--- src/rtl/param_div_unit.sv ---
// Multi-cycle radix-2 non-restoring divider for DIV/DIVU/REM/REMU with zero-divide and overflow bypass.
// Optional last-result cache enabled by defining DIV_RESULT_CACHE_EN.
module param_div_unit #(
  parameter int WIDTH = 32
) (
  input  logic             clk_i,
  input  logic             rst_n_i,
  input  logic             clk_en_i,
  input  logic             kill_i,
  input  logic             valid_i,
  output logic             ready_o,
  input  logic [1:0]       operation_i,
  input  logic [WIDTH-1:0] dividend_i,
  input  logic [WIDTH-1:0] divisor_i,
  output logic             valid_o,
  input  logic             ready_i,
  output logic [WIDTH-1:0] result_o,
  output logic             zero_divide_o
);

  localparam int CW = $clog2(WIDTH);
  localparam logic [WIDTH-1:0] MOST_NEG = {1'b1, {(WIDTH-1){1'b0}}};

  typedef enum logic [1:0] {IDLE, DIVIDE, CORRECT, DONE} state_e;

  state_e           state_q, state_d;
  logic [CW-1:0]    cnt_q;
  logic [1:0]       op_q;
  logic             dvd_neg_q, quo_neg_q, zd_q;
  logic [WIDTH-1:0] div_q, quo_q, res_q;
  logic [WIDTH+1:0] rem_q;

  logic             is_signed, is_rem, dvd_neg, dsr_neg, div_zero, sgn_ovf, cache_hit;
  logic [WIDTH-1:0] dvd_mag, dsr_mag, accept_res, cache_res;
  logic [WIDTH+1:0] shifted, rem_next;
  logic [WIDTH-1:0] rem_mag, q_final, r_final, correct_res;

  assign is_signed = ~operation_i[0];
  assign is_rem    = operation_i[1];
  assign dvd_neg   = is_signed & dividend_i[WIDTH-1];
  assign dsr_neg   = is_signed & divisor_i[WIDTH-1];
  assign dvd_mag   = dvd_neg ? -dividend_i : dividend_i;
  assign dsr_mag   = dsr_neg ? -divisor_i : divisor_i;
  assign div_zero  = (divisor_i == '0);
  assign sgn_ovf   = is_signed && (dividend_i == MOST_NEG) && (&divisor_i);

  // One non-restoring step: add when the partial remainder is negative, subtract otherwise.
  assign shifted  = {rem_q[WIDTH:0], quo_q[WIDTH-1]};
  assign rem_next = rem_q[WIDTH+1] ? shifted + {2'b00, div_q} : shifted - {2'b00, div_q};

  assign rem_mag     = rem_q[WIDTH+1] ? rem_q[WIDTH-1:0] + div_q : rem_q[WIDTH-1:0];
  assign q_final     = quo_neg_q ? -quo_q : quo_q;
  assign r_final     = dvd_neg_q ? -rem_mag : rem_mag;
  assign correct_res = op_q[1] ? r_final : q_final;

`ifdef DIV_RESULT_CACHE_EN
  logic             cache_vld_q, cache_sgn_q;
  logic [WIDTH-1:0] cache_dvd_q, cache_dsr_q, cache_quo_q, cache_rem_q;
  logic [WIDTH-1:0] req_dvd_q, req_dsr_q;

  assign cache_hit = cache_vld_q && (cache_sgn_q == is_signed) &&
                     (cache_dvd_q == dividend_i) && (cache_dsr_q == divisor_i);
  assign cache_res = is_rem ? cache_rem_q : cache_quo_q;

  // Only results that finished the iterative path are remembered; any kill drops the entry.
  always_ff @(posedge clk_i or negedge rst_n_i) begin
    if (!rst_n_i) begin
      cache_vld_q <= 1'b0;
      cache_sgn_q <= 1'b0;
      cache_dvd_q <= '0;
      cache_dsr_q <= '0;
      cache_quo_q <= '0;
      cache_rem_q <= '0;
      req_dvd_q   <= '0;
      req_dsr_q   <= '0;
    end else if (clk_en_i) begin
      if (kill_i) begin
        cache_vld_q <= 1'b0;
      end else begin
        if (state_q == IDLE && valid_i) begin
          req_dvd_q <= dividend_i;
          req_dsr_q <= divisor_i;
        end
        if (state_q == CORRECT) begin
          cache_vld_q <= 1'b1;
          cache_sgn_q <= ~op_q[0];
          cache_dvd_q <= req_dvd_q;
          cache_dsr_q <= req_dsr_q;
          cache_quo_q <= q_final;
          cache_rem_q <= r_final;
        end
      end
    end
  end
`else
  assign cache_hit = 1'b0;
  assign cache_res = '0;
`endif

  always_comb begin
    accept_res = cache_res;
    if (div_zero)     accept_res = is_rem ? dividend_i : '1;
    else if (sgn_ovf) accept_res = is_rem ? '0 : MOST_NEG;
  end

  always_ff @(posedge clk_i or negedge rst_n_i) begin
    if (!rst_n_i)      state_q <= IDLE;
    else if (clk_en_i) state_q <= state_d;
  end

  always_comb begin
    state_d = state_q;
    case (state_q)
      IDLE:    if (valid_i) state_d = (div_zero || sgn_ovf || cache_hit) ? DONE : DIVIDE;
      DIVIDE:  if (cnt_q == CW'(WIDTH-1)) state_d = CORRECT;
      CORRECT: state_d = DONE;
      DONE:    if (ready_i) state_d = IDLE;
      default: state_d = IDLE;
    endcase
    if (kill_i) state_d = IDLE;
  end

  always_comb begin
    ready_o       = (state_q == IDLE);
    valid_o       = (state_q == DONE);
    result_o      = (state_q == DONE) ? res_q : '0;
    zero_divide_o = (state_q == DONE) & zd_q;
  end

  // Operands are held as magnitudes; signs are reapplied in CORRECT.
  always_ff @(posedge clk_i or negedge rst_n_i) begin
    if (!rst_n_i) begin
      cnt_q     <= '0;
      op_q      <= '0;
      dvd_neg_q <= 1'b0;
      quo_neg_q <= 1'b0;
      zd_q      <= 1'b0;
      div_q     <= '0;
      quo_q     <= '0;
      rem_q     <= '0;
      res_q     <= '0;
    end else if (clk_en_i) begin
      if (kill_i) begin
        cnt_q <= '0;
      end else begin
        case (state_q)
          IDLE: if (valid_i) begin
            op_q      <= operation_i;
            dvd_neg_q <= dvd_neg;
            quo_neg_q <= dvd_neg ^ dsr_neg;
            zd_q      <= div_zero;
            div_q     <= dsr_mag;
            quo_q     <= dvd_mag;
            rem_q     <= '0;
            cnt_q     <= '0;
            res_q     <= accept_res;
          end
          DIVIDE: begin
            rem_q <= rem_next;
            quo_q <= {quo_q[WIDTH-2:0], ~rem_next[WIDTH+1]};
            cnt_q <= (cnt_q == CW'(WIDTH-1)) ? '0 : cnt_q + 1'b1;
          end
          CORRECT: res_q <= correct_res;
          default: ;
        endcase
      end
    end
  end

endmodule

--- config.mk ---
export PLATFORM = asap7
export DESIGN_NAME = param_div_unit
export DESIGN_NICKNAME = d
export VERILOG_FILES = /design/src/rtl/param_div_unit.sv
export SDC_FILE = /design/constraint.sdc
export NUM_CORES = 1
export LEC_CHECK = 0
export CELL_PAD_IN_SITES_DETAIL_PLACEMENT = 1
export CELL_PAD_IN_SITES_GLOBAL_PLACEMENT = 2
export CORE_ASPECT_RATIO = 1.5
export CORE_UTILIZATION = 47
export CORNER = WC
export CTS_BUF_LIST = BUFx8_ASAP7_75t_R BUFx16f_ASAP7_75t_R
export DETAILED_ROUTE_END_ITERATION = 12
export DONT_BUFFER_PORTS = 1
export GPL_ROUTABILITY_DRIVEN = 0
export PLACE_DENSITY = 0.95
export SYNTH_ARGS = -nofsm -noshare
export SYNTH_HDL_FRONTEND = slang
export SYNTH_SLANG_ARGS = --single-unit
--- constraint.sdc ---
# times in ps, capacitances in fF
create_clock -name clk_i -period 1339 [get_ports clk_i]
set_input_delay 133.9 -clock clk_i [delete_from_list [all_inputs] [get_ports clk_i]]
set_output_delay 133.9 -clock clk_i [all_outputs]
set_load 2 [all_outputs]
## Word level (Yosys, flattened, before mapping)

Cells that the tools add are included.
Widths: inputs -> output; s select.

| storage, ports and cells | value |
|---|---|
| register bits | 142 |
| input port bits | 72 |
| output and inout port bits | 35 |
| logic and storage cells | 76 |

| cells by class | value |
|---|---|
| $add $sub $neg | 8 |
| eq/ne operators | 9 |
| muxes and demuxes | 28 |
| bitwise operators | 7 |
| reduce and logical (&&, ||, !) cells | 14 |

Operators by type and width:

| operator | count |
|---|---|
| $mux 32 | 13 |
| $neg 32->32 | 4 |
| $pmux 32 s2 | 2 |
| $mux 34 | 2 |
| $pmux 34 s2 | 1 |
| $add 34x32->34 | 1 |
| $sub 34x32->34 | 1 |
| $add 32x32->32 | 1 |
| $eq 32x32->1 const B | 1 |
| $logic_not 32->1 | 1 |
| $reduce_and 32->1 | 1 |
| $reduce_and 4->1 | 4 |
| $mux 5 | 3 |
| $mux 2 | 5 |
| $pmux 5 s2 | 1 |
| $pmux 2 s4 | 1 |
| $ne 3x3->1 const B | 2 |
| $add 5x1->5 const B | 1 |
| $eq 5x5->1 const B | 1 |
| $eq 2x2->1 const B | 2 |
| $reduce_bool 2->1 | 2 |
| $and 1x1->1 | 3 |
| $ne 3x2->1 const B | 1 |
| $not 1->1 | 3 |
| 8 further kinds | 9 |

## Logic depth before layout (Yosys ltp)

Gate-level depths: netlist of the first run.

| logic depth | value |
|---|---|
| word-level depth | 8 |
| mapped depth | 16 |
| gate-level depth less buffers | 14 |

## Least setup slack after synthesis of the first run

No wires, ideal clock.

| timing path | value |
|---|---|
| kind | reg2reg |
| start point | reg div_q[1] |
| end point | reg res_q[30] |
| library setup time | 39.6 ps |
| arrival | 889.8 ps |
| required time | 1,299.4 ps |
| setup slack | 409.6 ps |
| stages on the path, launching flop included | 16 |
| path buffers | 1 |
| period minus slack after synthesis | 929.4 ps |
| path through | DFFASRHQNx1 > BUFx2 > INVx1 > FAx1 > MAJx2 > OA21x2 > OA211x2 > OR5x1 > OR5x1 > AO221x1 > OR5x1 > OR3x1 > OA31x2 > XOR2x2 > OA211x2 > OAI22x1 |

| on the way | value |
|---|---|
| word-level cells in the longest chain between the ends | 6 |

Ends and longest elaborated chain:

| what | line | text |
|---|---|---|
| start: declaration | 30 | `logic [WIDTH-1:0] div_q, quo_q, res_q;` |
| start signal: assignment | 152 | `div_q <= dsr_mag;` |
| $add 32x32->32 * | 51 | `assign rem_mag = rem_q[WIDTH+1] ? rem_q[WIDTH-1:0] + div_q : rem_q[WIDTH-1:0];` |
| $mux 32 * | 51 |  |
| $neg 32->32 | 53 | `assign r_final = dvd_neg_q ? -rem_mag : rem_mag;` |
| $mux 32 * | 53 |  |
| $mux 32 * | 54 | `assign correct_res = op_q[1] ? r_final : q_final;` |
| $pmux 32 s2 * | 146 | `case (state_q)` |
| end signal: assignment | 156 | `res_q <= accept_res;` |
| end signal: assignment | 163 | `CORRECT: res_q <= correct_res;` |
| end: declaration | 30 |  |

Every way passes the cells marked *; elsewhere a longest branch is shown, timed or not.
A chain may end at the register's enable or synchronous reset.

## Worst setup path after layout of the first run

| timing path | value |
|---|---|
| start point | reg div_q[0] |
| end point | reg res_q[30] |

Same word-level chain as after synthesis.

==> flow_summary.toml, run 1 <==
[run]
maxCapViolations = 0

[clock_tree]
cts-root-buf = "BUFx8"
ctsLongestPathBuffers = 2
cts_setup_buffers = 0
cts_made_buffers = 17
path_clk_slew_ps = 20
cts.htree.levels = 4
cts_tree = "done"
clock_latency_ps = 119
clock_sinks = 141

[place]
port_buffers = 0
dp_hpwl_mm = 6.22
numPlacedInstances = 2483

[layout]
syn_to_final_growth_pct = 3.49
drive_gt1_frac = 0.364
fin_nets = 2359
diodes = 0
stdcell_count = 2518
fillCellCount = 3994

[global_route]
grt_pass1_wl_mm = 11.9
grt-ovfl-total = 0
grt_use_total = 0.136
grt_pass1_vias = 20900
grt_start_max_net_pins = 142

[sta]
fmax_mhz = 988
rsz0062_at_grt = "no"
setup_viol = 0
clock_skew_ps = 9.41
hold_ws_ps = 20.0
tns_ps = 0
slew_headroom = 0.227
fin_crit_ps = 1012
period_share = 0.756
final_max_slew_viol_count = 0
worst_pin_slew_ps = 247
finalHoldViolations = 0

[yosys]
async_flop_share = 1.00
synthTopCellsByArea = "DFFASRHQNx1 (19%), XNOR2x2 (9.2%), AO21x1 (5.7%)"
yosysMostFrequentCell = "AO21x1"
synthTopCellsByCount = "AO21x1 (182), NAND2x1 (166), BUFx2 (160), XNOR2x2 (160), AND2x2 (151)"
synthCells = 2268
ys_types = 43
avgSynthCellArea_um2 = 0.123
syn-cell-area_um2 = 280
synth_top_area_cell = "DFFASRHQNx1"
yosysWarnings = 1
synthDominantCellAreaShare = 0.191
synth-seq-cells = 141
synth_top_flop_cell = "DFFASRHQNx1"
ys_seq_area_frac = 0.191

[route]
first_iter_violations = 421
routed_via_density = 8.94
antenna_left = 0
num_vias = 22500
wl_per_cell_um = 3.19
wl_mm = 8.02
firstDrtPassIters = 6
remaining_drc_errors = 0

[worst_setup_path]
reg2reg_to = "res_q[30]"
crit_type = "flip-flop to flip-flop"
startpoint_type = "flip-flop"
reg2regPathDepth = 14
r2r-start = "div_q[0]"
worstPathRequired_ps = 1417
worst-r2r-setup-slack_ps = 327
endpoint_kind = "flip-flop"
crit_fanout = 16
arrival_ps = 1090

[pwr]
ir_drop_mv = 1.59
leakage_nw = 3070
finalPower_mw = 1.39
power_density_nw_per_um2 = 4810

[floorplanning]
dieArea_um2 = 698
core-area_um2 = 590
die_y_um = 31.9
initial_utilization = 0.474
ioPinCount = 107
die_x_um = 21.9
rows = 110

[outcome]
status = "complete, no violations"

[min_path]
min_path_type = "input pin to asynchronous set/reset pin"
-- per-stage QoR --
stage | setup WS, ps | util | area [µm²]
after floorplan | 410 | - | 286
after global placement | 349 | 0.477 | 282
after detailed placement | 337 | 0.477 | 282
after CTS | 330 | 0.489 | 289
after global routing | 297 | 0.490 | 289
final | 327 | 0.490 | 289
-- flip-flops by register name (all words and copies together), names as in the netlist --
signal     flops
rem_q         34
div_q         32
quo_q         32
res_q         32
cnt_q          5
state_q        2
dvd_neg_q      1
op_q           1
quo_neg_q      1
zd_q           1
-- final cells by class --
cell class	instances	area (µm²)	area share
sequential	141	53.5	0.185
tap	220	6.42	0.0222
tie	141	6.17	0.0213
inverter	114	5.03	0.0174
clock buffer	19	5.66	0.0195
clock inverter	13	0.919	0.00317
multi-input combinational	1845	209	0.722
timing repair buffer	25	2.87	0.00993
-- cells in the final DEF (no fill, tap or decap), types with 20 or more instances in the layout --
cell type,n
AND2x2,151
AND3x1,87
AND4x1,62
AND5x1,27
AO21x1,182
AO22x1,26
AOI211x1,20
AOI21x1,71
DFFASRHQNx1,141
INVx1,115
MAJx2,29
NAND2x1,166
NAND3x1,22
NOR2x1,68
OA211x2,97
OA21x2,128
OAI21x1,57
OR2x2,65
OR3x1,115
OR4x1,52
OR5x1,22
TIEHIx1,141
XNOR2x2,160
XOR2x2,95
-- layer usage --
metal / track usage / routed length [µm] / vias to the layer above
M3: 0.324 / 4510 / 1367
M2: 0.261 / 2470 / 12900
M6: 0 / 3 / 0
M1: - / - / 8073
M5: 0.0399 / 301 / 2
M7: 0 / 0 / -
M4: 0.0272 / 737 / 159
-- power by group --
| part | internal, mW | switching (mW) |
|---|---|---|
| Sequential | 0.156 | 0.113 |
| Clock | 0.0737 | 0.0478 |
| Combinational | 0.513 | 0.484 |
-- critical path: stages (launching register included) --
cell and delay, ps:
DFFASRHQNx1 172, NOR2x1 61, FAx1 62, MAJx2 58, OAI21x1 24, OA211x2 60, OR5x1 73, OR5x1 81
AO221x1 66, OR5x1 90, OR3x1 64, OA31x2 41, XOR2x2 42, OA211x2 50, OAI22x1 23
-- worst max-delay path by stage --
stage                        start  cells past startpoint         to  slack [ps]
after global routing      div_q[0]                     14  res_q[29]         297
final                     div_q[0]                     14  res_q[30]         327
after floorplan           div_q[1]                     15  res_q[30]         410
after CTS                 div_q[0]                     14  res_q[30]         330
after detailed placement  div_q[0]                     14  res_q[30]         337
after global placement    div_q[0]                     14  res_q[29]         349
-- cell families after synthesis --
family | synth area share
compound gates | 0.293
xor+xnor | 0.148
fa+ha+maj | 0.0151
buf+inv | 0.0617
flops | 0.191
other cells | 0.000156
simple gates | 0.291
-- repair_timing --
item                                    in CTS  in global routing
endpoints found under the setup margin       0                  0
hold endpoints to repair                   141                  0
hold buffers                                 1                  0
(Power assumes the default switching activity.)
==> inputs of run 2 (changes only) <==
- ABC_AREA: default -> 1
- CORE_UTILIZATION: 47 -> 38
- PLACE_DENSITY: 0.95 -> 0.89
- clock period: 1339 -> 850 ps (I/O delays scaled with it)
==> flow_summary.toml, run 2 <==
[pwr]
power_density_nw_per_um2 = 8000
combinationalPowerShare = 0.779
ir_drop_mv = 2.38
swShare = 0.541
p_int_mw = 1.12
power_switching_mw = 1.33
finalPower_mw = 2.46
clkPwrFrac = 0.082
leakage_nw = 3100
power_frac_seq = 0.139

[worst_setup_path]
reg2reg_to = "quo_q[0]"
r2r-start = "div_q[8]"
reg2regPathDepth = 17
arrival_ps = 912
crit_fanout = 7
worstSetupEndpoint = "quo_q[0]"
setup.worst_path.start = "div_q[8]"
worstPathRequired_ps = 938
crit_type = "flip-flop to flip-flop"
endpoint_kind = "flip-flop"
startpoint_type = "flip-flop"
worst-r2r-setup-slack_ps = 26

[clock_tree]
ctsLongestPathBuffers = 2
cts.htree.levels = 4
cts-root-buf = "BUFx8"
cts_made_buffers = 17
clock_latency_ps = 126
cts_tree = "done"
path_clk_slew_ps = 21
clock_sinks = 141

[yosys]
synthCells = 2549
syn-cell-area_um2 = 284
synth_top_flop_cell = "DFFASRHQNx1"
synth-seq-cells = 141
async_flop_share = 1.00
avgSynthCellArea_um2 = 0.111
synthTopCellsByArea = "DFFASRHQNx1 (19%), OAI21x1 (9.0%), NAND2x1 (9.0%)"
ys_seq_area_frac = 0.188
yosysWarnings = 1
ys_types = 44
synthDominantCellAreaShare = 0.188
yosysMostFrequentCell = "INVx1"
synth_top_area_cell = "DFFASRHQNx1"
synthTopCellsByCount = "INVx1 (360), NAND2x1 (291), NOR2x1 (278)"

[layout]
top_register = "rem_q"
final_common_cell = "INVx1"
stdcell_area_um2 = 307
stdcell_count = 2993
drive_gt1_frac = 0.233
fillCellCount = 4923
fin_nets = 2808
largest_register_ffs = 34
final_cell_mix = "INVx1 (355), NAND2x1 (291), NOR2x1 (277)"
final_core_util = 0.416
diodes = 0
syn_to_final_growth_pct = 8.22

[place]
port_buffers = 0
place_ws_ps = -21.5
placed_area_um2 = 294
dp_hpwl_mm = 6.68
numPlacedInstances = 2895

[global_route]
grt_start_max_net_pins = 142
grt_use_total = 0.116
grt-ovfl-total = 0
grt_pass1_wl_mm = 12.4
grt_pass1_vias = 21900

[sta]
clock_skew_ps = 12.7
worst_pin_slew_ps = 264
rsz0062_at_grt = "no"
setup_viol = 0
tns_ps = 0
slew_headroom = 0.176
fmax_mhz = 1210
period_share = 0.969
finalHoldViolations = 0
final_max_slew_viol_count = 0
fin_crit_ps = 824
hold_ws_ps = 6.89
setup_ws_ps = 26.0

[min_path]
min_path_type = "input pin to flip-flop"

[floorplanning]
core-area_um2 = 739
initial_utilization = 0.384
die_y_um = 35.5
ioPinCount = 107
die_x_um = 24.3
dieArea_um2 = 863
rows = 123

[route]
first_iter_violations = 299
top_layer_used = "M7"
antenna_left = 0
drt-m2-wl_mm = 2.69
num_vias = 22900
firstDrtPassIters = 5
routed_via_density = 7.64
wl_m4_um = 697
m3_length_mm = 4.70
wl_per_cell_um = 2.80
remaining_drc_errors = 0
wl_mm = 8.38

[run]
maxCapViolations = 0

[outcome]
status = "complete, no violations"
[run 2: cell types whose count changed after synthesis, sizes merged, moves of 49 or more]
cell,before,now
AOI21,71,214
INV,114,368
NAND2,166,300
NOR2,68,287
OA21,128,79
OA211,97,8
OAI21,57,220
OR2,65,16
OR3,115,30
XNOR2,163,33
[run 2: power by group through the flow]
stage          logic [mW]  registers (mW)  clock network [mW]
3_3_place_gp         1.84           0.347                   0
4_1_cts              1.89           0.347               0.204
3_5_place_dp         1.88           0.349                   0
2_1_floorplan        1.69           0.285                   0
6_report             1.91           0.343               0.201
5_1_grt              1.99           0.348               0.210
[run 2: kinds of logic (layout without fill, tap and decap cells)]
logic type,after synthesis,count (layout),synth area share
flops,141,141,0.188
buf+inv,511,569,0.0974
simple gates,916,916,0.307
other cells,1,141,0.000154
fa+ha+maj,18,18,0.00884
xor+xnor,151,151,0.0854
compound gates,811,811,0.313
[run 2: layer usage]
layer,GRT usage,vias up
M7,0.00140,-
M4,0.0243,133
M1,-,8515
M3,0.274,1178
M5,0.0334,4
M2,0.227,13000
M6,0,4
[run 2: area by class of cell]
type / instances / area, µm² / area share
Multi-Input combinational cell: 1896 / 203 / 0.660
Timing Repair Buffer: 169 / 13.8 / 0.0450
Clock buffer: 18 / 5.48 / 0.0178
Clock inverter: 14 / 1.98 / 0.00646
Inverter: 368 / 16.3 / 0.0532
Sequential cell: 141 / 53.5 / 0.174
Tie cell: 141 / 6.17 / 0.0201
Tap cell: 246 / 7.17 / 0.0234
[run 2: worst min-delay path by stage]
stage | to | startpoint | depth (start not counted) | slack, ps
after floorplan | cnt_q[0] | rst_n_i | 0 | 57
after global placement | rem_q[20] | rst_n_i | 0 | 71
after detailed placement | rem_q[22] | rst_n_i | 0 | 70
after CTS | div_q[26] | divisor_i[26] | 2 | 0.2
after global routing | res_q[5] | operation_i[1] | 3 | -0.04
final | res_q[5] | operation_i[1] | 3 | 7
[run 2: worst max-delay path, stage by stage (launching register included)]
cell and delay [ps]:
DFFASRHQNx1 130, NAND2x1 31, BUFx2 42, OR4x1 92, OAI21x1 50, AND2x2 50, NAND2x1 17, AOI21x1 26
NOR2x1 41, NAND2x1 37, NOR2x1 35, INVx1 38, NOR3x1 43, OAI21x1 20, NOR2x1 32, OAI21x1 31
AOI21x1 36, OAI21x1 30
[run 2: what timing repair did]
| action | 4_1_cts | 5_1_grt |
|---|---|---|
| setup buffers | 2 | 8 |
| hold buffers | 47 | 7 |
| setup endpoints to repair | 10 | 12 |
| hold endpoints to repair | 191 | 44 |
| pin swaps | 1 | 0 |
==> inputs of run 3 (changes only) <==
- ABC_AREA: 1 -> default
- CORE_UTILIZATION: 38 -> 39
==> flow_summary.toml, run 3 (synthesis gave the netlist of run 1 again) <==
[outcome]
status = "complete, but fails checks"
violations = "negative setup slack"

[layout]
regArea_um2 = 53.5
diodes = 0
multi_input_area_um2 = 209
syn_to_final_growth_pct = 11.1
largest_register_ffs = 34
top_register = "rem_q"
fillCellCount = 4578
final_cell_mix = "BUFx2 (228), AO21x1 (182), NAND2x1 (166)"
drive_gt1_frac = 0.430
fin_nets = 2612
final_common_cell = "BUFx2"
final_core_util = 0.436

[floorplanning]
core-area_um2 = 713
die_x_um = 23.9
ioPinCount = 107
rows = 121
initial_utilization = 0.392
die_y_um = 34.8
dieArea_um2 = 830

[global_route]
grt_pass1_wl_mm = 12.6
grt-ovfl-total = 0
grt_pass1_vias = 22000
grt_start_max_net_pins = 142
grt_use_total = 0.121

[route]
remaining_drc_errors = 0
antenna_left = 0
first_iter_violations = 443
num_vias = 23500
routed_via_density = 8.41
wl_per_cell_um = 3.07
wl_mm = 8.57
firstDrtPassIters = 4

[sta]
slew_headroom = 0.219
period_share = 1.03
setup_viol = 24
fmax_mhz = 1140
fin_crit_ps = 876
finalHoldViolations = 0
hold_ws_ps = 1.83
worst_pin_slew_ps = 250
final_max_slew_viol_count = 0
rsz0062_at_grt = "yes"
clock_skew_ps = 11.4
setup_ws_ps = -25.8

[pwr]
p_int_mw = 1.28
ir_drop_mv = 3.93
power_density_nw_per_um2 = 7590
combinationalPowerShare = 0.773
power_frac_seq = 0.146
finalPower_mw = 2.36
leakage_nw = 3470
power_switching_mw = 1.07
clkPwrFrac = 0.081
swShare = 0.455

[worst_setup_path]
crit_chain = "NOR2x2, FAx1, MAJx2, OA21x2, OA211x2, OR5x1, OR5x1, AO221x1, OR5x1, OR3x1, OA31x2, XOR2x2, OA211x2, OAI22x1"
r2r-start = "rem_q[0]"
crit_fanout = 4
crit_path_frequent_cell = "OR5x1"
arrival_ps = 950
worstPathRequired_ps = 925
crit_type = "flip-flop to flip-flop"
endpoint_kind = "flip-flop"
worst-r2r-setup-slack_ps = -26
startpoint_type = "flip-flop"
reg2regPathDepth = 14
reg2reg_to = "res_q[30]"
slowest_stage = "DFFASRHQNx1"
cpPeakStageDelay_ps = 107

[min_path]
min_path_type = "input pin to flip-flop"
hold_depth = 2
hold_path_startpoint = "divisor_i[31]"
min_to = "div_q[31]"

[place]
place_ws_ps = -21.4
port_buffers = 0
dp_hpwl_mm = 6.79

[clock_tree]
cts-root-buf = "BUFx8"
path_clk_slew_ps = 20
clock_latency_ps = 121
cts.htree.levels = 4
clock_sinks = 141
cts_tree = "done"
cts_made_buffers = 17
ctsLongestPathBuffers = 2

[run]
maxCapViolations = 0
==> run 3: metrics by stage <==
step,instance area (µm²),cells,TNS [ps]
after CTS,309,2785,-195
after floorplan,286,2408,-77.3
after global placement,301,2731,-21.4
after detailed placement,301,2731,-126
final,311,2793,-239
after global routing,311,2793,-707
==> run 3: power by group through the flow <==
stage                     Clock (mW)  Combinational [mW]  Sequential [mW]
after floorplan                    0                1.50            0.307
final                          0.192                1.82            0.343
after global routing           0.198                1.88            0.349
after global placement             0                1.76            0.343
after CTS                      0.192                1.80            0.343
after detailed placement           0                1.79            0.345
==> run 3: repair_timing <==
item	CTS	global route
setup buffers	4	3
endpoints found under the setup margin	27	35
endpoints found under the hold margin	158	31
hold buffers	18	3
pin swaps	7	4
==> run 3: worst max-delay path by stage <==
stage	from	end	slack, ps	cells past startpoint
after global routing	rem_q[0]	res_q[30]	-42	14
final	rem_q[0]	res_q[30]	-26	14
after global placement	div_q[0]	res_q[30]	-16	15
after floorplan	rem_q[0]	res_q[30]	-34	15
after CTS	rem_q[0]	res_q[30]	-22	14
after detailed placement	rem_q[1]	res_q[30]	-21	15
==> run 3: cell type report <==
type	count	share of cell area
multi-input combinational	1845	0.673
sequential	141	0.172
timing repair buffer	278	0.0742
tap	242	0.0227
tie	141	0.0199
clock buffer	17	0.0171
inverter	114	0.0163
clock inverter	15	0.00451
==> run 3: per-layer routing <==
layer  vias to the layer above  track usage  routed length [µm]
M1                        8575            -                   -
M3                        1260        0.295                4950
M2                       13500        0.230                2690
M7                           -      0.00231                  19
M5                           4       0.0320                 309
M6                           2            0                   1
M4                         163       0.0167                 602
==> run 3: critical path, delay by kind of cell, from the launching register on <==
kind            cells  cell delay (ps)
compound gates      6              260
xor+xnor            1               40
fa+ha+maj           2               98
flops               1              107
simple gates        5              325
